==> config.mk <==
export PLATFORM = ihp-sg13g2
export DESIGN_NAME = rst_seq_sonata
export DESIGN_NICKNAME = d
export VERILOG_FILES = /design/src/rtl/rst_seq_pkg.sv /design/src/rtl/prim_flop_2sync.sv /design/src/rtl/rst_seq_sonata.sv
export SDC_FILE = /design/constraint.sdc
export NUM_CORES = 1
export LEC_CHECK = 0
export ABC_AREA = 1
export BUFFER_PORTS_ARGS = -buffer_cell sg13g2_buf_2
export CAP_MARGIN = 30
export CORE_UTILIZATION = 64
export DETAILED_ROUTE_END_ITERATION = 7
export GPL_TIMING_DRIVEN = 0
export PLACE_DENSITY = 0.94
export RECOVER_POWER = 100
export REMOVE_ABC_BUFFERS = 1
export SLEW_MARGIN = 10
export SYNTH_ARGS = -nofsm -noshare
export SYNTH_HDL_FRONTEND = slang
export SYNTH_HIERARCHICAL = 1
export SYNTH_SLANG_ARGS = --single-unit
export TNS_END_PERCENT = 100
==> constraint.sdc <==
create_clock -name clk_i -period 4.5 [get_ports clk_i]
set_clock_uncertainty 0.2 [all_clocks]
set_input_delay 0.225 -clock clk_i [delete_from_list [all_inputs] [get_ports clk_i]]
set_output_delay 0.225 -clock clk_i [all_outputs]
set_load 0.1 [all_outputs]
==> src/rtl/rst_seq_pkg.sv <==
// Shared types and constants for the Sonata reset sequencer.
package rst_seq_pkg;

  typedef enum logic [2:0] {
    StWaitLock,
    StFilter,
    StRelease,
    StRun,
    StHold
  } rst_seq_state_e;

  localparam int unsigned LockLossCntW = 8;
  localparam int unsigned MaxDomains   = 16;

  function automatic int unsigned max3(int unsigned a, int unsigned b, int unsigned c);
    int unsigned m;
    m = (a > b) ? a : b;
    return (m > c) ? m : c;
  endfunction

endpackage

==> src/rtl/prim_flop_2sync.sv <==
// Two-flop synchroniser for bringing asynchronous levels into the clk_i domain.
module prim_flop_2sync #(
  parameter int unsigned     Width      = 1,
  parameter logic [Width-1:0] ResetValue = '0
) (
  input  logic             clk_i,
  input  logic             rst_ni,
  input  logic [Width-1:0] d_i,
  output logic [Width-1:0] q_o
);

  logic [Width-1:0] meta_q;
  logic [Width-1:0] sync_q;

  always_ff @(posedge clk_i or negedge rst_ni) begin
    if (!rst_ni) begin
      meta_q <= ResetValue;
      sync_q <= ResetValue;
    end else begin
      meta_q <= d_i;
      sync_q <= meta_q;
    end
  end

  assign q_o = sync_q;

endmodule

==> src/rtl/rst_seq_sonata.sv <==
// Reset sequencer: qualifies PLL lock and releases per-domain resets in staggered order.
// Optional saturating lock-loss counter enabled by RST_SEQ_LOCK_LOSS_CNT_EN.
module rst_seq_sonata
  import rst_seq_pkg::*;
#(
  parameter int unsigned NumDomains       = 4,
  parameter int unsigned LockFilterCycles = 1024,
  parameter int unsigned StageGapCycles   = 16,
  parameter int unsigned SwRstHoldCycles  = 32
) (
  input  logic                    clk_i,
  input  logic                    rst_ni,
  input  logic                    pll_locked_i,
  input  logic                    sw_rst_req_i,
  output logic [NumDomains-1:0]   rst_n_o,
`ifdef RST_SEQ_LOCK_LOSS_CNT_EN
  output logic [LockLossCntW-1:0] lock_loss_cnt_o,
`endif
  output logic                    seq_done_o
);

  localparam int unsigned MaxCycles = max3(LockFilterCycles, StageGapCycles, SwRstHoldCycles);
  localparam int unsigned CntW      = (MaxCycles > 1) ? $clog2(MaxCycles) : 1;
  localparam int unsigned IdxW      = (NumDomains > 1) ? $clog2(NumDomains) : 1;

  localparam logic [CntW-1:0] FilterLast = CntW'(LockFilterCycles - 1);
  localparam logic [CntW-1:0] GapLast    = CntW'(StageGapCycles - 1);
  localparam logic [CntW-1:0] HoldLast   = CntW'(SwRstHoldCycles - 1);
  localparam logic [IdxW-1:0] IdxLast    = IdxW'(NumDomains - 1);

  if (NumDomains == 0 || NumDomains > MaxDomains) begin : gen_bad_num_domains
    $error("NumDomains must be in 1..%0d", MaxDomains);
  end
  if (LockFilterCycles == 0) begin : gen_bad_lock_filter
    $error("LockFilterCycles must be >= 1");
  end
  if (StageGapCycles == 0) begin : gen_bad_stage_gap
    $error("StageGapCycles must be >= 1");
  end
  if (SwRstHoldCycles == 0) begin : gen_bad_sw_hold
    $error("SwRstHoldCycles must be >= 1");
  end

  logic locked_q;

  prim_flop_2sync #(
    .Width      (1),
    .ResetValue (1'b0)
  ) u_lock_sync (
    .clk_i  (clk_i),
    .rst_ni (rst_ni),
    .d_i    (pll_locked_i),
    .q_o    (locked_q)
  );

  rst_seq_state_e        state_q, state_d;
  logic [CntW-1:0]       cnt_q, cnt_d;
  logic [CntW-1:0]       gap_q, gap_d;
  logic [IdxW-1:0]       idx_q, idx_d;
  logic [NumDomains-1:0] rst_n_q, rst_n_d;
  logic                  go_wait;
`ifdef RST_SEQ_LOCK_LOSS_CNT_EN
  logic [LockLossCntW-1:0] llc_q, llc_d;
`endif

  always_comb begin
    state_d = state_q;
    cnt_d   = cnt_q;
    gap_d   = gap_q;
    idx_d   = idx_q;
    rst_n_d = rst_n_q;
    go_wait = 1'b0;
`ifdef RST_SEQ_LOCK_LOSS_CNT_EN
    llc_d   = llc_q;
`endif

    unique case (state_q)
      StWaitLock: begin
        rst_n_d = '0;
        cnt_d   = '0;
        if (locked_q) state_d = StFilter;
      end
      StFilter: begin
        if (!locked_q) begin
          state_d = StWaitLock;
          cnt_d   = '0;
        end else if (cnt_q == FilterLast) begin
          state_d = StRelease;
          cnt_d   = '0;
          gap_d   = '0;
          idx_d   = '0;
        end else begin
          cnt_d = cnt_q + CntW'(1);
        end
      end
      StRelease: begin
        if (!locked_q) begin
          go_wait = 1'b1;
        end else if (sw_rst_req_i) begin
          state_d = StHold;
          rst_n_d = '0;
          cnt_d   = '0;
        end else if (gap_q == GapLast) begin
          for (int unsigned i = 0; i < NumDomains; i++) begin
            if (idx_q == IdxW'(i)) rst_n_d[i] = 1'b1;
          end
          gap_d = '0;
          idx_d = idx_q + IdxW'(1);
          if (idx_q == IdxLast) state_d = StRun;
        end else begin
          gap_d = gap_q + CntW'(1);
        end
      end
      StRun: begin
        if (!locked_q) begin
          go_wait = 1'b1;
        end else if (sw_rst_req_i) begin
          state_d = StHold;
          rst_n_d = '0;
          cnt_d   = '0;
        end
      end
      StHold: begin
        // sw_rst_req_i is deliberately not looked at here: a request mid-hold is dropped.
        if (!locked_q) begin
          go_wait = 1'b1;
        end else if (cnt_q == HoldLast) begin
          state_d = StRelease;
          cnt_d   = '0;
          gap_d   = '0;
          idx_d   = '0;
        end else begin
          cnt_d = cnt_q + CntW'(1);
        end
      end
      default: begin
        state_d = StWaitLock;
        rst_n_d = '0;
      end
    endcase

    if (go_wait) begin
      state_d = StWaitLock;
      rst_n_d = '0;
      cnt_d   = '0;
`ifdef RST_SEQ_LOCK_LOSS_CNT_EN
      if (llc_q != '1) llc_d = llc_q + LockLossCntW'(1);
`endif
    end
  end

  always_ff @(posedge clk_i or negedge rst_ni) begin
    if (!rst_ni) begin
      state_q <= StWaitLock;
      cnt_q   <= '0;
      gap_q   <= '0;
      idx_q   <= '0;
      rst_n_q <= '0;
`ifdef RST_SEQ_LOCK_LOSS_CNT_EN
      llc_q   <= '0;
`endif
    end else begin
      state_q <= state_d;
      cnt_q   <= cnt_d;
      gap_q   <= gap_d;
      idx_q   <= idx_d;
      rst_n_q <= rst_n_d;
`ifdef RST_SEQ_LOCK_LOSS_CNT_EN
      llc_q   <= llc_d;
`endif
    end
  end

  assign rst_n_o    = rst_n_q;
  assign seq_done_o = (state_q == StRun);
`ifdef RST_SEQ_LOCK_LOSS_CNT_EN
  assign lock_loss_cnt_o = llc_q;
`endif

endmodule

==> impl_metrics.tcl, run 1 <==
set metrics [dict create \
    pwr-share-clk_pct 12.4 \
    required_ps 4400 \
    grt_pass1_vias 1483 \
    dr_total_vias 1473 \
    syn2layout_area_growth_pct 5.24 \
    htreeDepth 3 \
    cts_sinks 31 \
    crit_fanout 8 \
    synth_cells 221 \
    core-area_mm2 0.00444 \
    synth_ff_type "dfrbpq_1" \
    dr.pass1.iters 4 \
    cts_root_buf "buf_2" \
    cts_tree "built" \
    grt_usage_pct 6.78 \
    p_sw_share_pct 32.4 \
    rows 17 \
    diodes 0 \
    viasPerCell 5.94 \
    grt_max_degree 9 \
    peakVddDrop_mv 3.00 \
    clk_path_buf_depth 2 \
    drv_fanout 0 \
    post-synth-top-count-cell "inv_1" \
    period_needed_ps 2220 \
    cts_setup_buffers 0 \
    maxCapViolCount 0 \
    clkTransAtPathRegs_ps 50 \
    startpoint_type "flip-flop" \
    overflow 0 \
    drv_slew 0 \
    layout-drive-gt1-share_pct 6.05 \
    nWellTaps 0 \
    first_iter_violations 148 \
    p_switching_uw 263 \
    finalSetupViolCount 0 \
    syn_area_mm2 0.00308 \
    synth-seq-cells 31 \
    synth_largest_area_cell "dfrbpq_1" \
    finalWirelength_um 4530 \
    cp-end-kind "flip-flop" \
    postSynthAreaPerCell_um2 13.9 \
    combPwrFrac_pct 32.1 \
    hold_viol 0 \
    p_int_uw 549 \
    wl_per_cell_um 18.3 \
    start_util_pct 69.4 \
    cp.arrival_ps 2120 \
    place.gp.congestion 0.452 \
    p_per_area_mw_per_mm2 250 \
    num-fill-cells 211 \
    ioPinCount 9 \
    ys_seq_area_share_pct 49.3 \
    numPortBuffers 8 \
    grt_pass1_wl_um 8160 \
    min_path_type "flip-flop to flip-flop" \
    worst_pin_slew_ps 419 \
    num-nets-final 253 \
    antenna_found_initial 0 \
    fmax_mhz 450 \
    final.setup.tns_ps 0 \
    ys_warn_count 4 \
    crit_type "flip-flop to flip-flop" \
    die_h_um 104 \
    slew_headroom_pct 83.3 \
    ant_nets 0 \
    status "finished, final reports clean" \
    die-area_mm2 0.0109 \
    cts_buffers 9 \
    finalPower_uw 813 \
    hold_buffers 1 \
    post-route-period-util_pct 49.4 \
    clkLatencyLatePin_ps 230 \
    ctsResizeCount 0 \
    place_hpwl_um 3390 \
    rsz0062_at_grt "no" \
    fp.dieW_um 104 \
    synth_common_cells "inv_1, nand2_1, dfrbpq_1, nor2_1, a21oi_1" \
    seq_power_share_pct 55.5 \
    p_leak_nw 87.9 \
    synth_top_area_share_pct 49.3 \
    yosysUniqueCellTypes 24 \
    drc 0 \
    synthTopCellsByArea "dfrbpq_1, nand2_1, nor2_1, inv_1, a21oi_1" \
]
kinds of logic (layout without fill, tap and decap cells):
| family | count (synthesis) | in the layout | synth area share, % |
|---|---|---|---|
| buf+inv | 40 | 67 | 8.30 |
| xor+xnor | 2 | 2 | 0.942 |
| flops | 31 | 31 | 49.3 |
| simple gates | 108 | 108 | 29.1 |
| compound gates | 40 | 40 | 12.4 |
final timing paths:
kind | from | endpoint | slack, ps | depth (start not counted)
min in group asynchronous | rst_ni | rst_n_o[2]$_DFFE_PN0P_ | 110 | 2
hold / removal | u_lock_sync/meta_q$_DFF_PN0_ | u_lock_sync/q_o$_DFF_PN0_ | 1 | 0
max in group asynchronous | rst_ni | rst_n_o[0]$_DFFE_PN0P_ | 3440 | 4
setup reg to reg | cnt_q[0]$_DFFE_PN0P_ | gap_q[4]$_DFFE_PN0P_ | 2280 | 12
hold reg to reg | u_lock_sync/meta_q$_DFF_PN0_ | u_lock_sync/q_o$_DFF_PN0_ | 1 | 0
setup / recovery | cnt_q[0]$_DFFE_PN0P_ | gap_q[4]$_DFFE_PN0P_ | 2280 | 12
flip-flops by register name, indices dropped and copies added, names as in the netlist:
| register | flops |
|---|---|
| idx_q | 2 |
| state_q | 3 |
| gap_q | 10 |
| u_lock_sync/meta_q | 1 |
| u_lock_sync/q_o | 1 |
| cnt_q | 10 |
| rst_n_o | 4 |
cell type report:
class                   instances  area (um2)  area share [%]
clock buffers                   9        81.6            2.52
repair buffers                 19         152            4.70
multi-input cells             150        1280            39.4
inverters                      38         209            6.43
clock inverters                 1        5.44           0.168
flip-flops and latches         31        1520            46.8
power groups by stage:
stage | sequential (mW) | combinational [mW] | clock, mW
after detailed placement | 0.458 | 0.263 | 0
after CTS | 0.452 | 0.266 | 0.103
after global routing | 0.454 | 0.295 | 0.117
after floorplan | 0.480 | 0.177 | 0
after global placement | 0.457 | 0.248 | 0
final | 0.451 | 0.261 | 0.100
metal layers:
metal	up-vias	GRT usage, %	routed length, um
Metal3	35	10.1	2030
Metal4	2	0.491	199
Metal2	643	17.6	2290
Metal5	-	0	5
Metal1	793	-	-
critical path, cell delays in order, from the launching register on:
cell and delay (ps):
dfrbpq_1 190, nand2_1 80, nor3_1 230, nand3_1 280, nor3_1 240, nand3_1 160, nand2_1 90, nand2_1 100
nor2b_2 60, buf_1 140, buf_1 190, nand2_1 80, o21ai_1 60
through the flow:
step	hold slack, ps	setup WS (ps)	std cells	instance area (um2)	util [%]
finish	1.18	2280	248	3240	73.0
global route	11.1	2070	248	3240	73.0
CTS	0.135	2590	248	3280	73.9
detailed placement	-15.0	2620	237	3180	71.6
global placement	-14.5	2660	227	3110	70.0
floorplan	-16.4	2730	219	3040	-
cell usage in the layout (no fill, tap or decap), types with 4 or more instances in the layout:
cell type and n:
nand2_1 39, buf_2 12, buf_1 15, o21ai_1 15, nor2_1 31, a21oi_1 21
dfrbpq_1 31, nor3_1 8, nand2b_1 4, inv_1 38, nand3_1 18
No activity file was read; power rests on OpenSTA's default activity.
==> inputs of run 2 (changes only) <==
- CORE_UTILIZATION: 64 -> 60
- PLACE_DENSITY: 0.94 -> 0.89
- clock period: 4.5 -> 2.2 ns (I/O delays scaled with it)
==> run 2 against run 1 <==
Setup slack lost 2100 ps. Combinational power grew 110%. Flip-flop and latch count is the same. Critical endpoint is now gap_q[1]$_DFFE_PN0P_. Largest cell class unchanged.
==> impl_metrics.tcl, run 2 (synthesized netlist as in run 1, its figures left out) <==
set metrics [dict create \
    status "finished, final reports clean" \
    drc 0 \
    startpoint_type "flip-flop" \
    combPwrFrac_pct 30.9 \
    slew_headroom_pct 83.2 \
    p_int_mw 1.20 \
    wl_metal3_um 1980 \
    ant_nets 0 \
    start_util_pct 63.8 \
    seq_power_share_pct 53.3 \
    metal2Wirelength_um 2380 \
    core-area_mm2 0.00483 \
    required_ps 2080 \
    grt_pass1_vias 1433 \
    finalSetupViolCount 0 \
    cts_root_buf "buf_4" \
    num-nets-final 256 \
    maxCapViolCount 0 \
    cp-end-kind "flip-flop" \
    htreeDepth 3 \
    finalNonFillerCells 251 \
    numPortBuffers 8 \
    clkLatencyLatePin_ps 210 \
    antenna_found_initial 0 \
    period_needed_ps 2050 \
    drv_slew 0 \
    viasPerCell 5.73 \
    placed_cells 236 \
    worst_pin_slew_ps 420 \
    min_path_type "primary input to flip-flop" \
    rows 18 \
    grt_usage_pct 6.18 \
    syn2layout_area_growth_pct 9.12 \
    fmax_mhz 487 \
    crit_fanout 8 \
    post-route-period-util_pct 93.3 \
    p_switching_uw 542 \
    place.gp.congestion 0.454 \
    grt_pass1_wl_um 7690 \
    cts_sinks 31 \
    final.setup.tns_ps 0 \
    hold_viol 0 \
    fp.dieW_um 107 \
    drv_fanout 0 \
    wl_per_cell_um 17.7 \
    place_hpwl_um 3400 \
    nWellTaps 0 \
    mostFrequentLayoutCell "inv_1" \
    dr_total_vias 1439 \
    diodes 0 \
    dpl_cell_area_mm2 0.00317 \
    overflow 0 \
    finalWirelength_um 4450 \
    cp.arrival_ps 1930 \
    crit_type "flip-flop to flip-flop" \
    die-area_mm2 0.0114 \
    p_per_area_mw_per_mm2 518 \
    mostFrequentLayoutCells "inv_1, nand2_1, nor2_1, dfrbpq_1, a21oi_1" \
    multiInputGateArea_mm2 0.00130 \
    cts_buffers 9 \
    stdcell_area_mm2 0.00336 \
    pwr-share-clk_pct 15.9 \
    dr.pass1.iters 4 \
    clkTransAtPathRegs_ps 40 \
    layout-drive-gt1-share_pct 7.97 \
    p_sw_share_pct 31.1 \
    first_iter_violations 73 \
    grt_max_degree 9 \
    clk_path_buf_depth 2 \
    ioPinCount 9 \
    p_leak_nw 105 \
    cts_tree "built" \
    num-fill-cells 243 \
    dr_wl_metal4_um 93 \
    die_h_um 107 \
    ctsResizeCount 0 \
    peakVddDrop_mv 5.65 \
    final-seq-area_mm2 0.00152 \
]
## run 2: metal layers
metal | track usage, % | share of wire (%)
Metal2 | 15.7 | 53
Metal3 | 9.75 | 45
Metal4 | 0 | 2.1
Metal5 | 0 | 0
## run 2: final cells by class
class	instances	share of cell area, %
clock buffer	9	3.88
clock inverter	1	0.162
inverter	38	6.20
multi-input combinational	150	38.7
sequential	31	45.1
timing repair buffer	22	5.88
## run 2: per-stage QoR
stage                     worst slack (ps)  utilization, %  total power, mW  hold WS, ps
after floorplan                        427               -             1.34        -57.8
after global placement                 394            64.3             1.44        -16.2
after detailed placement               166            65.7             1.47        -12.6
after CTS                              152            69.5             1.76         35.9
after global routing                 -34.7            69.6             1.85         59.9
final                                  146            69.6             1.74         34.1
## run 2: power by group through the flow
stage / combinational, mW / sequential (mW) / clock (mW)
after floorplan: 0.362 / 0.982 / 0
after global placement: 0.504 / 0.934 / 0
after detailed placement: 0.535 / 0.937 / 0
after CTS: 0.544 / 0.929 / 0.285
after global routing: 0.609 / 0.933 / 0.305
final: 0.538 / 0.929 / 0.276
## run 2: worst max-delay path: stages, from the launching register on
cell      delay, ps
dfrbpq_1        190
nand2_2          80
nor3_2          130
nand3_1         140
buf_4           120
nor3_2          100
nand3_1         140
nand2_2          70
nand2_2          60
nor2b_2          50
buf_1           130
buf_1           180
buf_1           200
nand2_1          90
o21ai_1          50
## run 2: timing repair
| action | in CTS | in global routing |
|---|---|---|
| setup endpoints to repair | 0 | 4 |
| endpoints found under the hold margin | 3 | 0 |
| hold buffers | 3 | 0 |
| setup buffers | 0 | 2 |
## run 2: worst paths after layout
| kind | slack (ps) | to | cells after the start | start |
|---|---|---|---|---|
| setup reg to reg | 150 | gap_q[1]$_DFFE_PN0P_ | 14 | cnt_q[0]$_DFFE_PN0P_ |
| hold reg to reg | 90 | rst_n_o[3]$_DFFE_PN0P_ | 2 | rst_n_o[3]$_DFFE_PN0P_ |
| setup / recovery | 150 | gap_q[1]$_DFFE_PN0P_ | 14 | cnt_q[0]$_DFFE_PN0P_ |
| min in group asynchronous | 300 | rst_n_o[2]$_DFFE_PN0P_ | 2 | rst_ni |
| max in group asynchronous | 940 | rst_n_o[3]$_DFFE_PN0P_ | 4 | rst_ni |
| hold / removal | 30 | state_q[2]$_DFFE_PN0P_ | 5 | sw_rst_req_i |
==> inputs of run 3 (changes only) <==
- PLACE_DENSITY: 0.89 -> 0.81
==> run 3 against run 2 <==
The flow now finishes with violations (hold timing). Highest routed layer unchanged. Critical endpoint is now gap_q[8]$_DFFE_PN0P_. Critical path type unchanged. Maximum frequency rose by 12%. Register-to-register slack gained 210 ps. Final cell count shrank 0.80%. Combinational power increased by 0.7%. Hold slack lost 35 ps.
==> impl_metrics.tcl, run 3 (synthesized netlist as in run 1, its figures left out) <==
set metrics [dict create \
    cts_tree "built" \
    reg2reg_slack_ps 360 \
    grt_use_metal3_pct 8.60 \
    final_util_pct 68.8 \
    crit_fanout 8 \
    nWellTaps 0 \
    slew_headroom_pct 82.6 \
    clkLatencyLatePin_ps 210 \
    wl_per_cell_um 19.7 \
    stdcell_area_mm2 0.00332 \
    period_needed_ps 1840 \
    viasPerCell 6.15 \
    first_iter_violations 109 \
    drv_slew 0 \
    timing.rr.start "cnt_q[0]$_DFFE_PN0P_" \
    grt_pass1_wl_um 8250 \
    gr-usage-metal4_pct 0.302 \
    fmax_mhz 543 \
    min_path_type "flip-flop to flip-flop" \
    worst_pin_slew_ps 437 \
    worstSetupStartpoint "cnt_q[0]$_DFFE_PN0P_" \
    ant_nets 0 \
    cts_root_buf "buf_4" \
    maxCapViolCount 0 \
    antenna_found_initial 0 \
    grt.metal2_usage_pct 19.6 \
    setup_ws_ps 360 \
    p_per_area_mw_per_mm2 526 \
    syn2layout_area_growth_pct 7.83 \
    dpl_cell_area_mm2 0.00318 \
    grt_pass1_vias 1460 \
    cp.arrival_ps 1740 \
    startpoint_type "flip-flop" \
    numPortBuffers 8 \
    fp.dieW_um 107 \
    dpl_worst_slack_ps 423 \
    drv_fanout 0 \
    mostFrequentLayoutCell "nand2_1" \
    hold_viol 1 \
    place.gp.congestion 0.455 \
    post-route-period-util_pct 83.7 \
    whs_ps -1.04 \
    dr_total_vias 1532 \
    die-area_mm2 0.0114 \
    core-area_mm2 0.00483 \
    overflow 0 \
    grt_usage_pct 6.78 \
    place_hpwl_um 3800 \
    finalSetupViolCount 0 \
    cts_buffers 9 \
    placed_cells 237 \
    grt_busiest_layer "Metal2" \
    layout-drive-gt1-share_pct 6.83 \
    required_ps 2100 \
    rsz0062_at_grt "no" \
    rows 18 \
    diodes 0 \
    grt_max_degree 9 \
    finalPower_mw 1.75 \
    htreeDepth 3 \
    clkTransAtPathRegs_ps 40 \
    finalWirelength_um 4910 \
    dr.pass1.iters 6 \
    hold_buffers 2 \
    crit_type "flip-flop to flip-flop" \
    peakVddDrop_mv 2.92 \
    p_leak_nw 107 \
    final.setup.tns_ps 0 \
    clk_path_buf_depth 2 \
    min-delay-start "u_lock_sync/meta_q$_DFF_PN0_" \
    finalNonFillerCells 249 \
    cts_sinks 31 \
    ioPinCount 9 \
    cp-end-kind "flip-flop" \
    start_util_pct 63.8 \
    die_h_um 107 \
    violations "hold timing" \
    cts_setup_buffers 0 \
    mostFrequentLayoutCells "nand2_1, inv_1, nor2_1, dfrbpq_1, a21oi_1" \
    ctsResizeCount 0 \
    status "finished with violations" \
    num-nets-final 254 \
    drc 0 \
]
run 3: changes by cell type in the layout (fill, tap and decap cells not counted):
cell / before / now
buf_4: 10 / 9
buf_1: 16 / 15
dlygate4sd3_1: 3 / 2
nand2_2: 3 / 0
buf_2: 2 / 3
nand2_1: 36 / 39
run 3: critical path, cell delays in order (launching register included):
cell	delay, ps
dfrbpq_1	190
nand2_1	100
nor3_2	150
nand3_1	230
nor3_2	160
nand3_1	130
nand2_1	80
nand2_1	80
nor2b_2	80
buf_1	170
nand2b_1	110
nand2_1	50
run 3: layout make-up:
type / count / area (um2)
fillers: 249 / 1510
multi-input cells: 150 / 1290
inverters: 38 / 209
repair buffers: 20 / 169
clock buffers: 9 / 131
flip-flops and latches: 31 / 1520
clock inverters: 1 / 5.44
run 3: where the power goes:
part | internal [mW] | switching, mW
Clock | 0.151 | 0.128
Sequential | 0.891 | 0.0374
Combinational | 0.155 | 0.387
Total | 1.20 | 0.552
run 3: routing by layer:
metal | part of all wire (%) | wire length [um]
Metal5 | 0 | 0
Metal4 | 4.5 | 220
Metal3 | 38 | 1850
Metal2 | 58 | 2840
run 3: final timing paths:
kind / end / cells after the start
max: gap_q[8]$_DFFE_PN0P_ / 11
max reg2reg: gap_q[8]$_DFFE_PN0P_ / 11
min in group asynchronous: rst_n_o[3]$_DFFE_PN0P_ / 3
min: u_lock_sync/q_o$_DFF_PN0_ / 0
min reg2reg: u_lock_sync/q_o$_DFF_PN0_ / 0
max in group asynchronous: cnt_q[0]$_DFFE_PN0P_ / 5
